==> config.mk <==
export PLATFORM = asap7
export DESIGN_NAME = clock_tree_gen
export DESIGN_NICKNAME = d
export VERILOG_FILES = /design/src/rtl/clock_tree_gen.sv
export SDC_FILE = /design/constraint.sdc
export NUM_CORES = 1
export LEC_CHECK = 0
export BUFFER_PORTS_ARGS = -buffer_cell BUFx2_ASAP7_75t_R
export CORE_UTILIZATION = 50
export CORNER = WC
export DETAILED_ROUTE_END_ITERATION = 10
export HOLD_SLACK_MARGIN = 5.0
export PLACE_DENSITY = 0.78
export SLEW_MARGIN = 20
export SYNTH_ARGS = -nofsm -noshare
export SYNTH_HDL_FRONTEND = slang
export SYNTH_SLANG_ARGS = --single-unit
==> constraint.sdc <==
# times in ps, capacitances in fF
create_clock -name GlobalClock -period 590 [get_ports GlobalClock]
set_input_delay 29.5 -clock GlobalClock [delete_from_list [all_inputs] [get_ports GlobalClock]]
set_output_delay 29.5 -clock GlobalClock [all_outputs]
set_load 5 [all_outputs]
==> src/rtl/clock_tree_gen.sv <==
// clock_tree_gen
//   Prescales GlobalClock into a slow Tick, then drives NR_OF_CHANNELS derived
//   clocks with runtime-programmable high/low tick counts. A run/step
//   controller lets the core free-run, freeze, or single-step one channel-0
//   period per Step press.
//
//   Optional feature macro: CLOCK_TREE_GEN_DEBOUNCE_EN
//     defined   -> synchronised Run/Step pass a 4-tick debouncer
//     undefined -> synchronised levels feed the state machine directly
//
// Ports:
//   GlobalClock  in   board clock, rising edge
//   nRST         in   asynchronous active-low reset
//   Run          in   1 = free-run, 0 = step mode (async pin)
//   Step         in   each rising edge requests one step (async pin)
//   HighTicks    in   per-channel high duration, channel k at [k*CNT_BITS +: CNT_BITS]
//   LowTicks     in   per-channel low duration, same packing
//   ClkOut       out  derived clock levels
//   PosEdge      out  1-cycle strobe aligned with ClkOut[k] rising
//   NegEdge      out  1-cycle strobe aligned with ClkOut[k] falling
//   Tick         out  prescaler strobe, always running
//   Running      out  1 while channels advance (RUN or STEP)
//   CycleCount   out  channel-0 rising edge count, wraps
module clock_tree_gen #(
  parameter int NR_OF_CHANNELS = 2,
  parameter int TICK_BITS      = 32,
  parameter int RELOAD_VALUE   = 1500000,
  parameter int CNT_BITS       = 8
) (
  input  logic                               GlobalClock,
  input  logic                               nRST,
  input  logic                               Run,
  input  logic                               Step,
  input  logic [NR_OF_CHANNELS*CNT_BITS-1:0] HighTicks,
  input  logic [NR_OF_CHANNELS*CNT_BITS-1:0] LowTicks,
  output logic [NR_OF_CHANNELS-1:0]          ClkOut,
  output logic [NR_OF_CHANNELS-1:0]          PosEdge,
  output logic [NR_OF_CHANNELS-1:0]          NegEdge,
  output logic                               Tick,
  output logic                               Running,
  output logic [15:0]                        CycleCount
);

  localparam logic [TICK_BITS-1:0] RELOAD_M1 = TICK_BITS'(RELOAD_VALUE - 1);
  localparam logic [TICK_BITS-1:0] TICK_ONE  = TICK_BITS'(1);
  localparam logic [CNT_BITS-1:0]  CNT_ONE   = CNT_BITS'(1);

  typedef enum logic [1:0] {S_IDLE, S_RUN, S_STEP} state_t;

  // Prescaler
  logic [TICK_BITS-1:0] presc_q, presc_d;
  logic                 tick;

  assign tick    = (presc_q == '0);
  assign presc_d = tick ? RELOAD_M1 : presc_q - TICK_ONE;

  // Input synchronisers and step edge detect
  logic [1:0] run_sync_q, step_sync_q;
  logic       run_lvl, step_lvl, step_prev_q, step_edge;

  always_ff @(posedge GlobalClock or negedge nRST) begin
    if (!nRST) begin
      run_sync_q  <= 2'b00;
      step_sync_q <= 2'b00;
      step_prev_q <= 1'b0;
    end else begin
      run_sync_q  <= {run_sync_q[0], Run};
      step_sync_q <= {step_sync_q[0], Step};
      step_prev_q <= step_lvl;
    end
  end

`ifdef CLOCK_TREE_GEN_DEBOUNCE_EN
  logic [1:0] db_raw, db_lvl;
  assign db_raw = {step_sync_q[1], run_sync_q[1]};

  // Each level only follows its input after 4 consecutive ticks of disagreement;
  // any cycle of agreement restarts the count.
  for (genvar gi = 0; gi < 2; gi++) begin : g_db
    logic [1:0] cnt_q;
    logic       lvl_q;
    always_ff @(posedge GlobalClock or negedge nRST) begin
      if (!nRST) begin
        cnt_q <= 2'd0;
        lvl_q <= 1'b0;
      end else if (db_raw[gi] == lvl_q) begin
        cnt_q <= 2'd0;
      end else if (tick) begin
        if (cnt_q == 2'd3) begin
          lvl_q <= db_raw[gi];
          cnt_q <= 2'd0;
        end else begin
          cnt_q <= cnt_q + 2'd1;
        end
      end
    end
    assign db_lvl[gi] = lvl_q;
  end

  assign run_lvl  = db_lvl[0];
  assign step_lvl = db_lvl[1];
`else
  assign run_lvl  = run_sync_q[1];
  assign step_lvl = step_sync_q[1];
`endif

  assign step_edge = step_lvl && !step_prev_q;

  // Channels
  logic                               running_q, advance, fall0;
  logic [NR_OF_CHANNELS*CNT_BITS-1:0] cnt_q, cnt_d;
  logic [NR_OF_CHANNELS-1:0]          phase_q, phase_d, pos_q, pos_d, neg_q, neg_d, toggle;
  logic [15:0]                        cycle_q;

  assign advance = tick && running_q;

  for (genvar gi = 0; gi < NR_OF_CHANNELS; gi++) begin : g_ch
    logic [CNT_BITS-1:0] cur, len, load;
    assign cur = cnt_q[gi*CNT_BITS +: CNT_BITS];
    // Length of the phase being entered: currently high -> going low.
    assign len = phase_q[gi] ? LowTicks[gi*CNT_BITS +: CNT_BITS]
                             : HighTicks[gi*CNT_BITS +: CNT_BITS];
    // A programmed 0 behaves like 1.
    assign load       = (len == '0) ? '0 : len - CNT_ONE;
    assign toggle[gi] = advance && (cur == '0);
    assign cnt_d[gi*CNT_BITS +: CNT_BITS] = !advance   ? cur  :
                                            toggle[gi] ? load : cur - CNT_ONE;
    assign phase_d[gi] = phase_q[gi] ^ toggle[gi];
    assign pos_d[gi]   = toggle[gi] && !phase_q[gi];
    assign neg_d[gi]   = toggle[gi] && phase_q[gi];
  end

  assign fall0 = toggle[0] && phase_q[0];

  always_ff @(posedge GlobalClock or negedge nRST) begin
    if (!nRST) begin
      presc_q <= RELOAD_M1;
      cnt_q   <= '0;
      phase_q <= '0;
      pos_q   <= '0;
      neg_q   <= '0;
      cycle_q <= 16'd0;
    end else begin
      presc_q <= presc_d;
      cnt_q   <= cnt_d;
      phase_q <= phase_d;
      pos_q   <= pos_d;
      neg_q   <= neg_d;
      if (pos_d[0]) cycle_q <= cycle_q + 16'd1;
    end
  end

  // Run/step controller; Running is registered alongside the state.
  state_t state_q;

  always_ff @(posedge GlobalClock or negedge nRST) begin
    if (!nRST) begin
      state_q   <= S_IDLE;
      running_q <= 1'b0;
    end else begin
      case (state_q)
        S_IDLE: begin
          if (run_lvl) begin
            state_q   <= S_RUN;
            running_q <= 1'b1;
          end else if (step_edge) begin
            state_q   <= S_STEP;
            running_q <= 1'b1;
          end
        end
        S_RUN: begin
          if (!run_lvl) begin
            state_q   <= S_IDLE;
            running_q <= 1'b0;
          end
        end
        S_STEP: begin
          if (run_lvl) begin
            state_q   <= S_RUN;
          end else if (fall0) begin
            // Leave on the same edge that drops ClkOut[0].
            state_q   <= S_IDLE;
            running_q <= 1'b0;
          end
        end
        default: begin
          state_q   <= S_IDLE;
          running_q <= 1'b0;
        end
      endcase
    end
  end

  assign ClkOut     = phase_q;
  assign PosEdge    = pos_q;
  assign NegEdge    = neg_q;
  assign Tick       = tick;
  assign Running    = running_q;
  assign CycleCount = cycle_q;

endmodule

==> results of run 1 <==
worst max-delay path: cells and delay by family, from the launching register on:
kind,cells,cell delay (ps)
AND/OR/NAND/NOR,4,251
flip-flops,1,103
buffers and inverters,2,88
per-layer routing:
metal  vias up  global-route usage, %  part of all wire (%)
M1        1677                      -                     -
M2        2486                   18.7                    38
M3         249                   15.5                    49
M4          39                   2.32                   9.4
M5           0                   3.03                   3.6
M6           0                      0                     0
M7           -                      0                     0
cells by family (layout without fill, tap and decap cells):
kind of cell / count (synthesis) / count (layout) / synth area share, %
XOR/XNOR: 43 / 43 / 10.7
AO/OA/AOI/OAI: 84 / 84 / 14.2
flip-flops: 78 / 78 / 45.5
AND/OR/NAND/NOR: 161 / 161 / 24.8
buffers and inverters: 54 / 138 / 4.69
other: 1 / 78 / 0.0673
state kept, by name, indices dropped and copies added, names as in the netlist:
signal / count
presc_q: 32
CycleCount: 16
cnt_q: 16
ClkOut: 2
NegEdge: 2
PosEdge: 2
run_sync_q: 2
state_q: 2
step_sync_q: 2
Running: 1
step_prev_q: 1
worst paths after layout:
| kind | to | from |
|---|---|---|
| setup / recovery | Tick | presc_q[0] |
| hold / removal | cnt_q[7] | LowTicks[7] |
| setup reg to reg | Running | presc_q[25] |
| hold reg to reg | step_sync_q[1] | step_sync_q[0] |
| max in group asynchronous | presc_q[16] | nRST |
| min in group asynchronous | presc_q[9] | nRST |
stage by stage:
step	instances	hold slack, ps	worst slack [ps]	instance area [um^2]	total power, W
3_3_place_gp	632	36.4	73.3	74.3	0.000100
3_5_place_dp	632	36.5	61.9	74.3	0.000100
6_report	664	11.0	21.4	77.3	0.000184
2_1_floorplan	498	-13.3	106	68.4	0.0000932
4_1_cts	658	6.67	4.62	76.9	0.000185
5_1_grt	664	5.35	1.04	77.3	0.000191
synthesized netlist by cell type, drive strengths merged:
library cell and number:
XNOR2 38, AOI211 1, AO221 4, BUF 13, INV 41, OA33 1
NOR2 9, AND2 48, OR5 2, OAI21 10, AND4 9, AND5 10
AO22 3, NOR3 1, OAI22 2, OA211 6, OR3 17, OA21 12
NAND3 6, OR4 8, XOR2 5, TIEHI 1, AO32 4, DFFASRHQN 78
AOI21 12, AOI22 2, AND3 30, OR2 6, AO21 27, NAND2 15
cells in the final DEF, fill, tap and decap left out, types with 8 or more instances in the layout:
cell	instances
INVx1	40
OAI21x1	10
OR4x1	8
DFFASRHQNx1	78
OA21x2	12
OR3x1	17
AND2x2	48
NAND2x1	13
XNOR2x2	32
BUFx2	80
AND4x1	8
AO21x1	26
NOR2x1	9
TIEHIx1	78
AND3x1	28
AOI21x1	12
BUFx4	9
power by group through the flow:
stage | combinational (W) | clock, W | sequential [W]
6_report | 0.0000208 | 0.0000846 | 0.0000785
3_5_place_dp | 0.0000195 | 0 | 0.0000810
4_1_cts | 0.0000205 | 0.0000856 | 0.0000785
2_1_floorplan | 0.0000122 | 0 | 0.0000809
5_1_grt | 0.0000220 | 0.0000901 | 0.0000785
3_3_place_gp | 0.0000194 | 0 | 0.0000809
cell type report:
type / instances / share of cell area (%)
repair buffers: 81 / 7.67
well taps: 82 / 3.09
flip-flops and latches: 78 / 38.2
clock inverters: 3 / 0.358
multi-input cells: 288 / 41.8
clock buffers: 13 / 2.07
tie cells: 78 / 4.41
inverters: 41 / 2.34
repair_timing:
item	in CTS	in global routing
pin swaps	0	0
gates cloned	0	0
resized for setup	1	1
setup buffers	0	4
hold endpoints to repair	42	2
hold buffers	10	2
setup endpoints to repair	1	1
==> results.ini, run 1 <==
[status]
outcome=completed

[drt]
remaining_drcs=0
m2_length_um=433
route.final.wire_length_um=1150
vias_per_cell=6.70
num_vias=4451
drt_first_iter_violations=77
m4_wire_length_um=108
m3_length_um=565
drtAntennaViolNets=0
route.detailed.wl_per_inst_um=1.73
firstDrtPassIters=3

[finish]
antenna-diode-count=0
layout.core_utilization_pct=61.6
ratio_of_cells_with_drive_above_1_in_the_final_layout_pct=37.5
finish.net_count=613
area_growth_pct=19.0
fillers=612
multi_input_combinational_cell_area_um2=32.4
final-seq-area_um2=29.6

[timing]
setup_total_negative_slack_ps=0
hold_viol_final=0
final-setup-viol-count=0
max_freq_mhz=1760
post-route-period-util_pct=96.4
max_slew_violations=0
relSlewSlack_pct=44.4
final.min_clock_period_ps=569
clock_skew_ps=6.93
tightestPinTransition_ps=178
rsz_0062_raised_after_global_routing=no

[place]
gp_congestion=0.587
dp_hpwl_um=859
io_buffer_count=59

[clocking]
cts-root-to-sink-buffers=2
clock_latency_ps=95
cts.clk_slew.worst_paths_ps=37
cts.sinks=78
clock-root-buffer=BUFx4
cts_tree=built
cts_max_level=3
cts_inserted_buffers=9

[synth]
yosys_warnings=1
yosysTopAreaCell=DFFASRHQNx1
avg_synthesized_cell_area_um2=0.154
yosysSeqAreaShare_pct=45.5
syn-instance-count=421
netlist_top_cells_area=DFFASRHQNx1, XNOR2x2, AND2x2
postSynthRegisterBits=78
yosysTopAreaCellShare_pct=45.5
synthesis.area_um2=65.0
ys_types=38

[worst_setup_path]
ff2ff_path_depth=7
worstPathRequired_ps=561
critPathMaxStageDelay_ps=103
sort_of_element_at_the_end_of_the_critical_path=output port
critical_path.slowest_cell=DFFASRHQNx1
critical_path_peak_fanout=9
reg2reg_setup_slack_ps=56
critical_path.cell_chain=AND5x2 -> AND3x4 -> AND3x2 -> NAND2x1 -> INVx1 -> BUFx2
arrival_ps=539
crit_path_start_kind=flop
crit_type=reg2out

[power_and_ir_drop]
power_frac_seq_pct=42.7
power.share.switching_pct=29.7
internal_power_w=0.000128
switchingPower_w=0.0000547
power.clock.fraction_pct=46.0
comb_power_share_pct=11.3
lkg_pwr_nw=856
power.ir.vdd_worst_mv=0.937
cellPowerDensity_nw_per_um2=2380

[grt]
track_usage_pct=8.01
grt_overflow=0
grt_max_degree=27
number_of_global_route_vias_before_repair=4044
grt_first_pass_wirelength_um=1880

[die]
floorplan.die_area_um2=180
initial_utilization_pct=51.8
die-width_um=13.4
dieHeight_um=13.4
core_region_area_um2=126
floorplan.rows=41
pin_count=60

[min_path]
hold-path-cell-count=3
min-delay-path-class=in2reg

[run]
maxCapViolations=0

No activity file was read; power rests on OpenSTA's default activity.
==> run 2, diff against run 1 <==
REMOVE_ABC_BUFFERS = 1   (was not set)
SKIP_LAST_GASP = 1   (was not set)
TNS_END_PERCENT = 100   (was not set)
==> run 2 against run 1 <==
Net effect: sequential share of layout area barely moved; register-to-register slack improved by 13 ps; maximum frequency rose by 0.98%; global-route usage rose by 0.069 points; clock-buffer cell count fell by 4; first-iteration DRC count rose by 79%; utilization barely moved; hold slack improved by 0.40 ps; worst setup slack improved by 5.5 ps; highest routed layer unchanged; non-clock buffer count rose by 3.
==> results.ini, run 2 (synthesized netlist as in run 1, its figures left out) <==
[clocking]
cts.sinks=78  ; unchanged
cts_inserted_buffers=9  ; unchanged
clock-root-buffer=BUFx4
cts_tree=built
cts-root-to-sink-buffers=2  ; unchanged
cts.clk_slew.worst_paths_ps=40  ; +3 ps
cts_max_level=3  ; unchanged
clock_latency_ps=95  ; about the same

[finish]
mostFrequentLayoutCell=BUFx2
ratio_of_cells_with_drive_above_1_in_the_final_layout_pct=37.6  ; +0.15 points
mostFrequentLayoutCells=BUFx2, DFFASRHQNx1, TIEHIx1, AND2x2, INVx1
design_area_um2=77.3  ; about the same
finish.net_count=616  ; +0.49%
regMostFlops=presc_q
number_of_flip_flops_in_the_largest_register=32  ; unchanged
area_growth_pct=19.0  ; about the same
antenna-diode-count=0  ; unchanged

[place]
gp_congestion=0.559  ; -4.8%
dp_hpwl_um=855  ; -0.50%
dpl-instance-area_um2=74.4  ; +0.14%
io_buffer_count=59  ; unchanged

[timing]
relSlewSlack_pct=29.5  ; -15 points
max_slew_violations=0  ; unchanged
post-route-period-util_pct=95.4  ; -0.94 points
final-setup-viol-count=0  ; unchanged
final.min_clock_period_ps=563  ; -5.52 ps
setup_total_negative_slack_ps=0  ; unchanged
rsz_0062_raised_after_global_routing=no
clock_skew_ps=6.72  ; -0.210 ps
hold_viol_final=0  ; unchanged
tightestPinTransition_ps=226  ; +47.8 ps
max_freq_mhz=1780  ; +0.98%

[run]
maxCapViolations=0  ; unchanged

[die]
die-width_um=13.4  ; unchanged
core_region_area_um2=126  ; unchanged
pin_count=60  ; unchanged
initial_utilization_pct=51.8  ; unchanged
floorplan.die_area_um2=180  ; unchanged
dieHeight_um=13.4  ; unchanged
floorplan.rows=41  ; unchanged

[status]
outcome=completed

[worst_setup_path]
reg2reg_setup_slack_ps=69  ; +13 ps
arrival_ps=534  ; -6 ps
critical_path_peak_fanout=9  ; unchanged
worstPathRequired_ps=561  ; about the same
crit_path_start_kind=flop
sort_of_element_at_the_end_of_the_critical_path=output port
crit_type=reg2out

[drt]
firstDrtPassIters=2  ; -1
remaining_drcs=0  ; unchanged
vias_per_cell=6.65  ; -0.74%
drt_first_iter_violations=138  ; +79%
num_vias=4438  ; -0.29%
route.detailed.wl_per_inst_um=1.73  ; -0.19%
route.final.wire_length_um=1150  ; +0.26%
drtAntennaViolNets=0  ; unchanged

[grt]
number_of_global_route_vias_before_repair=4222  ; +4.4%
track_usage_pct=8.08  ; +0.069 points
grt_first_pass_wirelength_um=1890  ; +0.91%
grt_max_degree=52  ; +93%
grt_overflow=0  ; unchanged

[power_and_ir_drop]
power.ir.vdd_worst_mv=1.08  ; +15%
cellPowerDensity_nw_per_um2=2260  ; -5.2%
lkg_pwr_nw=856  ; about the same

[min_path]
min-delay-path-class=in2reg

[run 2: path summary, 6_finish.rpt]
path / end / depth (start not counted) / start
max in group asynchronous: presc_q[18] / 4 / nRST
min in group asynchronous: CycleCount[6] / 4 / nRST
max: Tick / 6 / presc_q[2]
max reg2reg: cnt_q[13] / 7 / presc_q[25]
min: cnt_q[0] / 4 / LowTicks[0]
min reg2reg: run_sync_q[1] / 1 / run_sync_q[0]
[run 2: power breakdown]
| part | internal, W | total [W] | switching (W) |
|---|---|---|---|
| Clock | 0.0000277 | 0.0000752 | 0.0000475 |
| Combinational | 0.00000896 | 0.0000208 | 0.0000112 |
| Sequential | 0.0000778 | 0.0000784 | 0.000000441 |
[run 2: stage by stage]
step                std cells  power (W)  worst slack, ps  util, %  hold WS [ps]
floorplan                 485  0.0000931             11.2        -         -13.3
finish                    667   0.000174             26.9     61.6          11.4
detailed placement        633   0.000100             67.2     59.2          36.6
CTS                       660   0.000175             9.93     61.2          5.85
global placement          633   0.000100             76.1     59.2          36.5
global route              667   0.000181             1.11     61.6          7.18
[run 2: metal layers]
metal	vias to the layer above	wire [um]	GRT usage, %
M1	1683	-	-
M2	2446	415	17.5
M3	256	593	16.5
M4	53	93	2.88
M5	0	48	2.82
M6	0	0	0
M7	-	0	0
[run 2: worst max-delay path, cell delays in order, from the launching register on]
cell	delay (ps)
DFFASRHQNx1	114
AND5x2	74
AND3x4	56
AND3x2	71
NAND2x1	39
INVx1	33
BUFx2	50
[run 2: area by class of cell]
| class | count | area, um^2 |
|---|---|---|
| flip-flops and latches | 78 | 29.6 |
| fillers | 647 | 48.2 |
| well taps | 82 | 2.39 |
| clock buffers | 9 | 0.919 |
| multi-input cells | 288 | 32.3 |
| inverters | 41 | 1.81 |
| tie cells | 78 | 3.41 |
| clock inverters | 7 | 0.714 |
| repair buffers | 84 | 6.18 |
[run 2: what timing repair did]
item	4_1_cts	5_1_grt
endpoints found under the hold margin	31	2
setup endpoints to repair	1	1
hold buffers	11	2
resized for setup	1	0
setup buffers	0	5
==> run 3, diff against run 2 <==
CTS_BUF_LIST = BUFx16f_ASAP7_75t_R   (was not set)
==> run 3 against run 2 <==
Net effect: worst setup slack got worse by 4.5 ps; global-route usage fell by 0.064 points; first-iteration DRC count fell by 11%; critical endpoint unchanged; largest cell class unchanged.
==> results.ini, run 3 (synthesized netlist as in run 1, its figures left out) <==
[status]
outcome=completed

[die]
initial_utilization_pct=51.8  ; unchanged
core_region_area_um2=126  ; unchanged
pin_count=60  ; unchanged
floorplan.die_area_um2=180  ; unchanged
floorplan.rows=41  ; unchanged
dieHeight_um=13.4  ; unchanged
die-width_um=13.4  ; unchanged

[clocking]
cts-root-to-sink-buffers=2  ; unchanged
cts_tree=built
clock-root-buffer=BUFx16f
post_cts_resized=0  ; -1
cts.clk_slew.worst_paths_ps=17  ; -23 ps
clock_latency_ps=67  ; -28 ps
cts_max_level=3  ; unchanged
cts.sinks=78  ; unchanged
cts_inserted_buffers=9  ; unchanged

[worst_setup_path]
critical_path_peak_fanout=9  ; unchanged
critical_path.reg2reg.startpoint=presc_q[0]
crit_path_start_kind=flop
crit_startpoint=presc_q[0]
crit_type=reg2out
r2r_end=presc_q[29]
sort_of_element_at_the_end_of_the_critical_path=output port
reg2reg_setup_slack_ps=61  ; -8 ps
worstPathRequired_ps=561  ; about the same
ff2ff_path_depth=6  ; -1
critical_path.cell_chain=AND5x2 -> AND3x4 -> AND3x1 -> NAND2x1 -> INVx1 -> BUFx2
arrival_ps=538  ; +4 ps
critical_path.slowest_cell=DFFASRHQNx1
critPathMaxStageDelay_ps=108  ; -6 ps

[place]
pre_cts_ws_ps=67.2  ; unchanged
gp_congestion=0.559  ; unchanged
dpl-instance-area_um2=74.4  ; unchanged
dp_hpwl_um=855  ; unchanged
io_buffer_count=59  ; unchanged

[finish]
area_growth_pct=20.6
mostFrequentLayoutCells=DFFASRHQNx1, TIEHIx1, BUFx2, AND2x2, INVx1
regMostFlops=presc_q
antenna-diode-count=0  ; unchanged
finish.net_count=603  ; -2.1%
ratio_of_cells_with_drive_above_1_in_the_final_layout_pct=36.0  ; -1.6 points
fillers=629  ; -2.8%
number_of_flip_flops_in_the_largest_register=32  ; unchanged
design_area_um2=78.3  ; +1.3%

[timing]
post-route-period-util_pct=96.2  ; +0.76 points
max_slew_violations=0  ; unchanged
relSlewSlack_pct=44.8  ; +15 points
setup_total_negative_slack_ps=0  ; unchanged
rsz_0062_raised_after_global_routing=no
final.min_clock_period_ps=568  ; +4.48 ps
tightestPinTransition_ps=177  ; -49.1 ps
final-setup-viol-count=0  ; unchanged
hold_viol_final=0  ; unchanged
clock_skew_ps=6.32  ; -0.402 ps
max_freq_mhz=1760  ; -0.79%
final_critical_path_setup_slack_ps=22.4  ; -4.48 ps

[grt]
grt_overflow=0  ; unchanged
number_of_global_route_vias_before_repair=4210  ; -0.28%
track_usage_pct=8.02  ; -0.064 points
grt_first_pass_wirelength_um=1880  ; -0.58%
grt_max_degree=52  ; unchanged

[min_path]
min-delay-path-class=in2async

[drt]
m2_length_um=408  ; -1.7%
num_vias=4309  ; -2.9%
remaining_drcs=0  ; unchanged
drtAntennaViolNets=0  ; unchanged
m4_wire_length_um=92  ; -1.1%
vias_per_cell=6.59  ; -0.98%
drt_first_iter_violations=123  ; -11%
route.final.wire_length_um=1130  ; -1.8%
m3_length_um=584  ; -1.5%
route.detailed.wl_per_inst_um=1.73  ; +0.13%
firstDrtPassIters=4  ; +2

[run]
maxCapViolations=0  ; unchanged

[power_and_ir_drop]
power.ir.vdd_worst_mv=1.87  ; +74%
cellPowerDensity_nw_per_um2=3110  ; +38%
lkg_pwr_nw=885  ; +3.4%

==> run 3: changes by cell type in the layout (fill, tap and decap cells not counted) <==
cell | previous run | this run
AND3x1 | 28 | 29
AND3x2 | 1 | 0
BUFx16f | 0 | 9
BUFx2 | 82 | 69
BUFx4 | 9 | 0
==> run 3: cell type report <==
cell class	count	area, um^2	share of cell area, %
Timing Repair Buffer	71	5.23	6.68
Clock buffer	9	2.89	3.69
Tap cell	82	2.39	3.05
Sequential cell	78	29.6	37.7
Inverter	41	1.81	2.31
Multi-Input combinational cell	288	32.3	41.3
Clock inverter	7	0.714	0.912
Tie cell	78	3.41	4.36
==> run 3: critical path: cells and delay by family (launching register included) <==
kind                   cells  cell delay, ps
buffers and inverters      2              87
flip-flops                 1             108
AND/OR/NAND/NOR            4             274
==> run 3: timing repair <==
item	CTS	global route
setup endpoints to repair	0	0
hold buffers	5	0
setup buffers	0	0
endpoints found under the hold margin	15	0
==> run 3: how the worst max path moves through the flow <==
stage	cells after the start	endpoint	slack, ps
2_1_floorplan	6	cnt_q[2]	11
3_3_place_gp	6	presc_q[29]	76
3_5_place_dp	6	presc_q[29]	67
4_1_cts	6	Tick	24
5_1_grt	6	Tick	0.4
6_report	6	Tick	22
==> run 3: layer usage <==
layer | share of wire, % | global-route usage, % | vias up
M3 | 52 | 16.6 | 230
M7 | 0 | 0 | -
M4 | 8.1 | 2.27 | 47
M1 | - | - | 1657
M2 | 36 | 17.6 | 2375
M6 | 0 | 0 | 0
M5 | 4.0 | 2.89 | 0
==> run 3: per-stage QoR <==
| stage | hold slack (ps) | util, % | instances | total power, W |
|---|---|---|---|---|
| 4_1_cts | 11.9 | 62.4 | 654 | 0.000245 |
| 6_report | 9.34 | 62.4 | 654 | 0.000244 |
| 3_5_place_dp | 36.6 | 59.2 | 633 | 0.000100 |
| 5_1_grt | 12.7 | 62.4 | 654 | 0.000250 |
| 2_1_floorplan | -13.3 | - | 485 | 0.0000931 |
| 3_3_place_gp | 36.5 | 59.2 | 633 | 0.000100 |
==> run 3: power breakdown <==
group	switching (W)	internal [W]	total, W
sequential	0.000000435	0.0000789	0.0000795
clock	0.0000562	0.0000878	0.000144
combinational	0.0000110	0.00000843	0.0000200
total	0.0000676	0.000175	0.000244
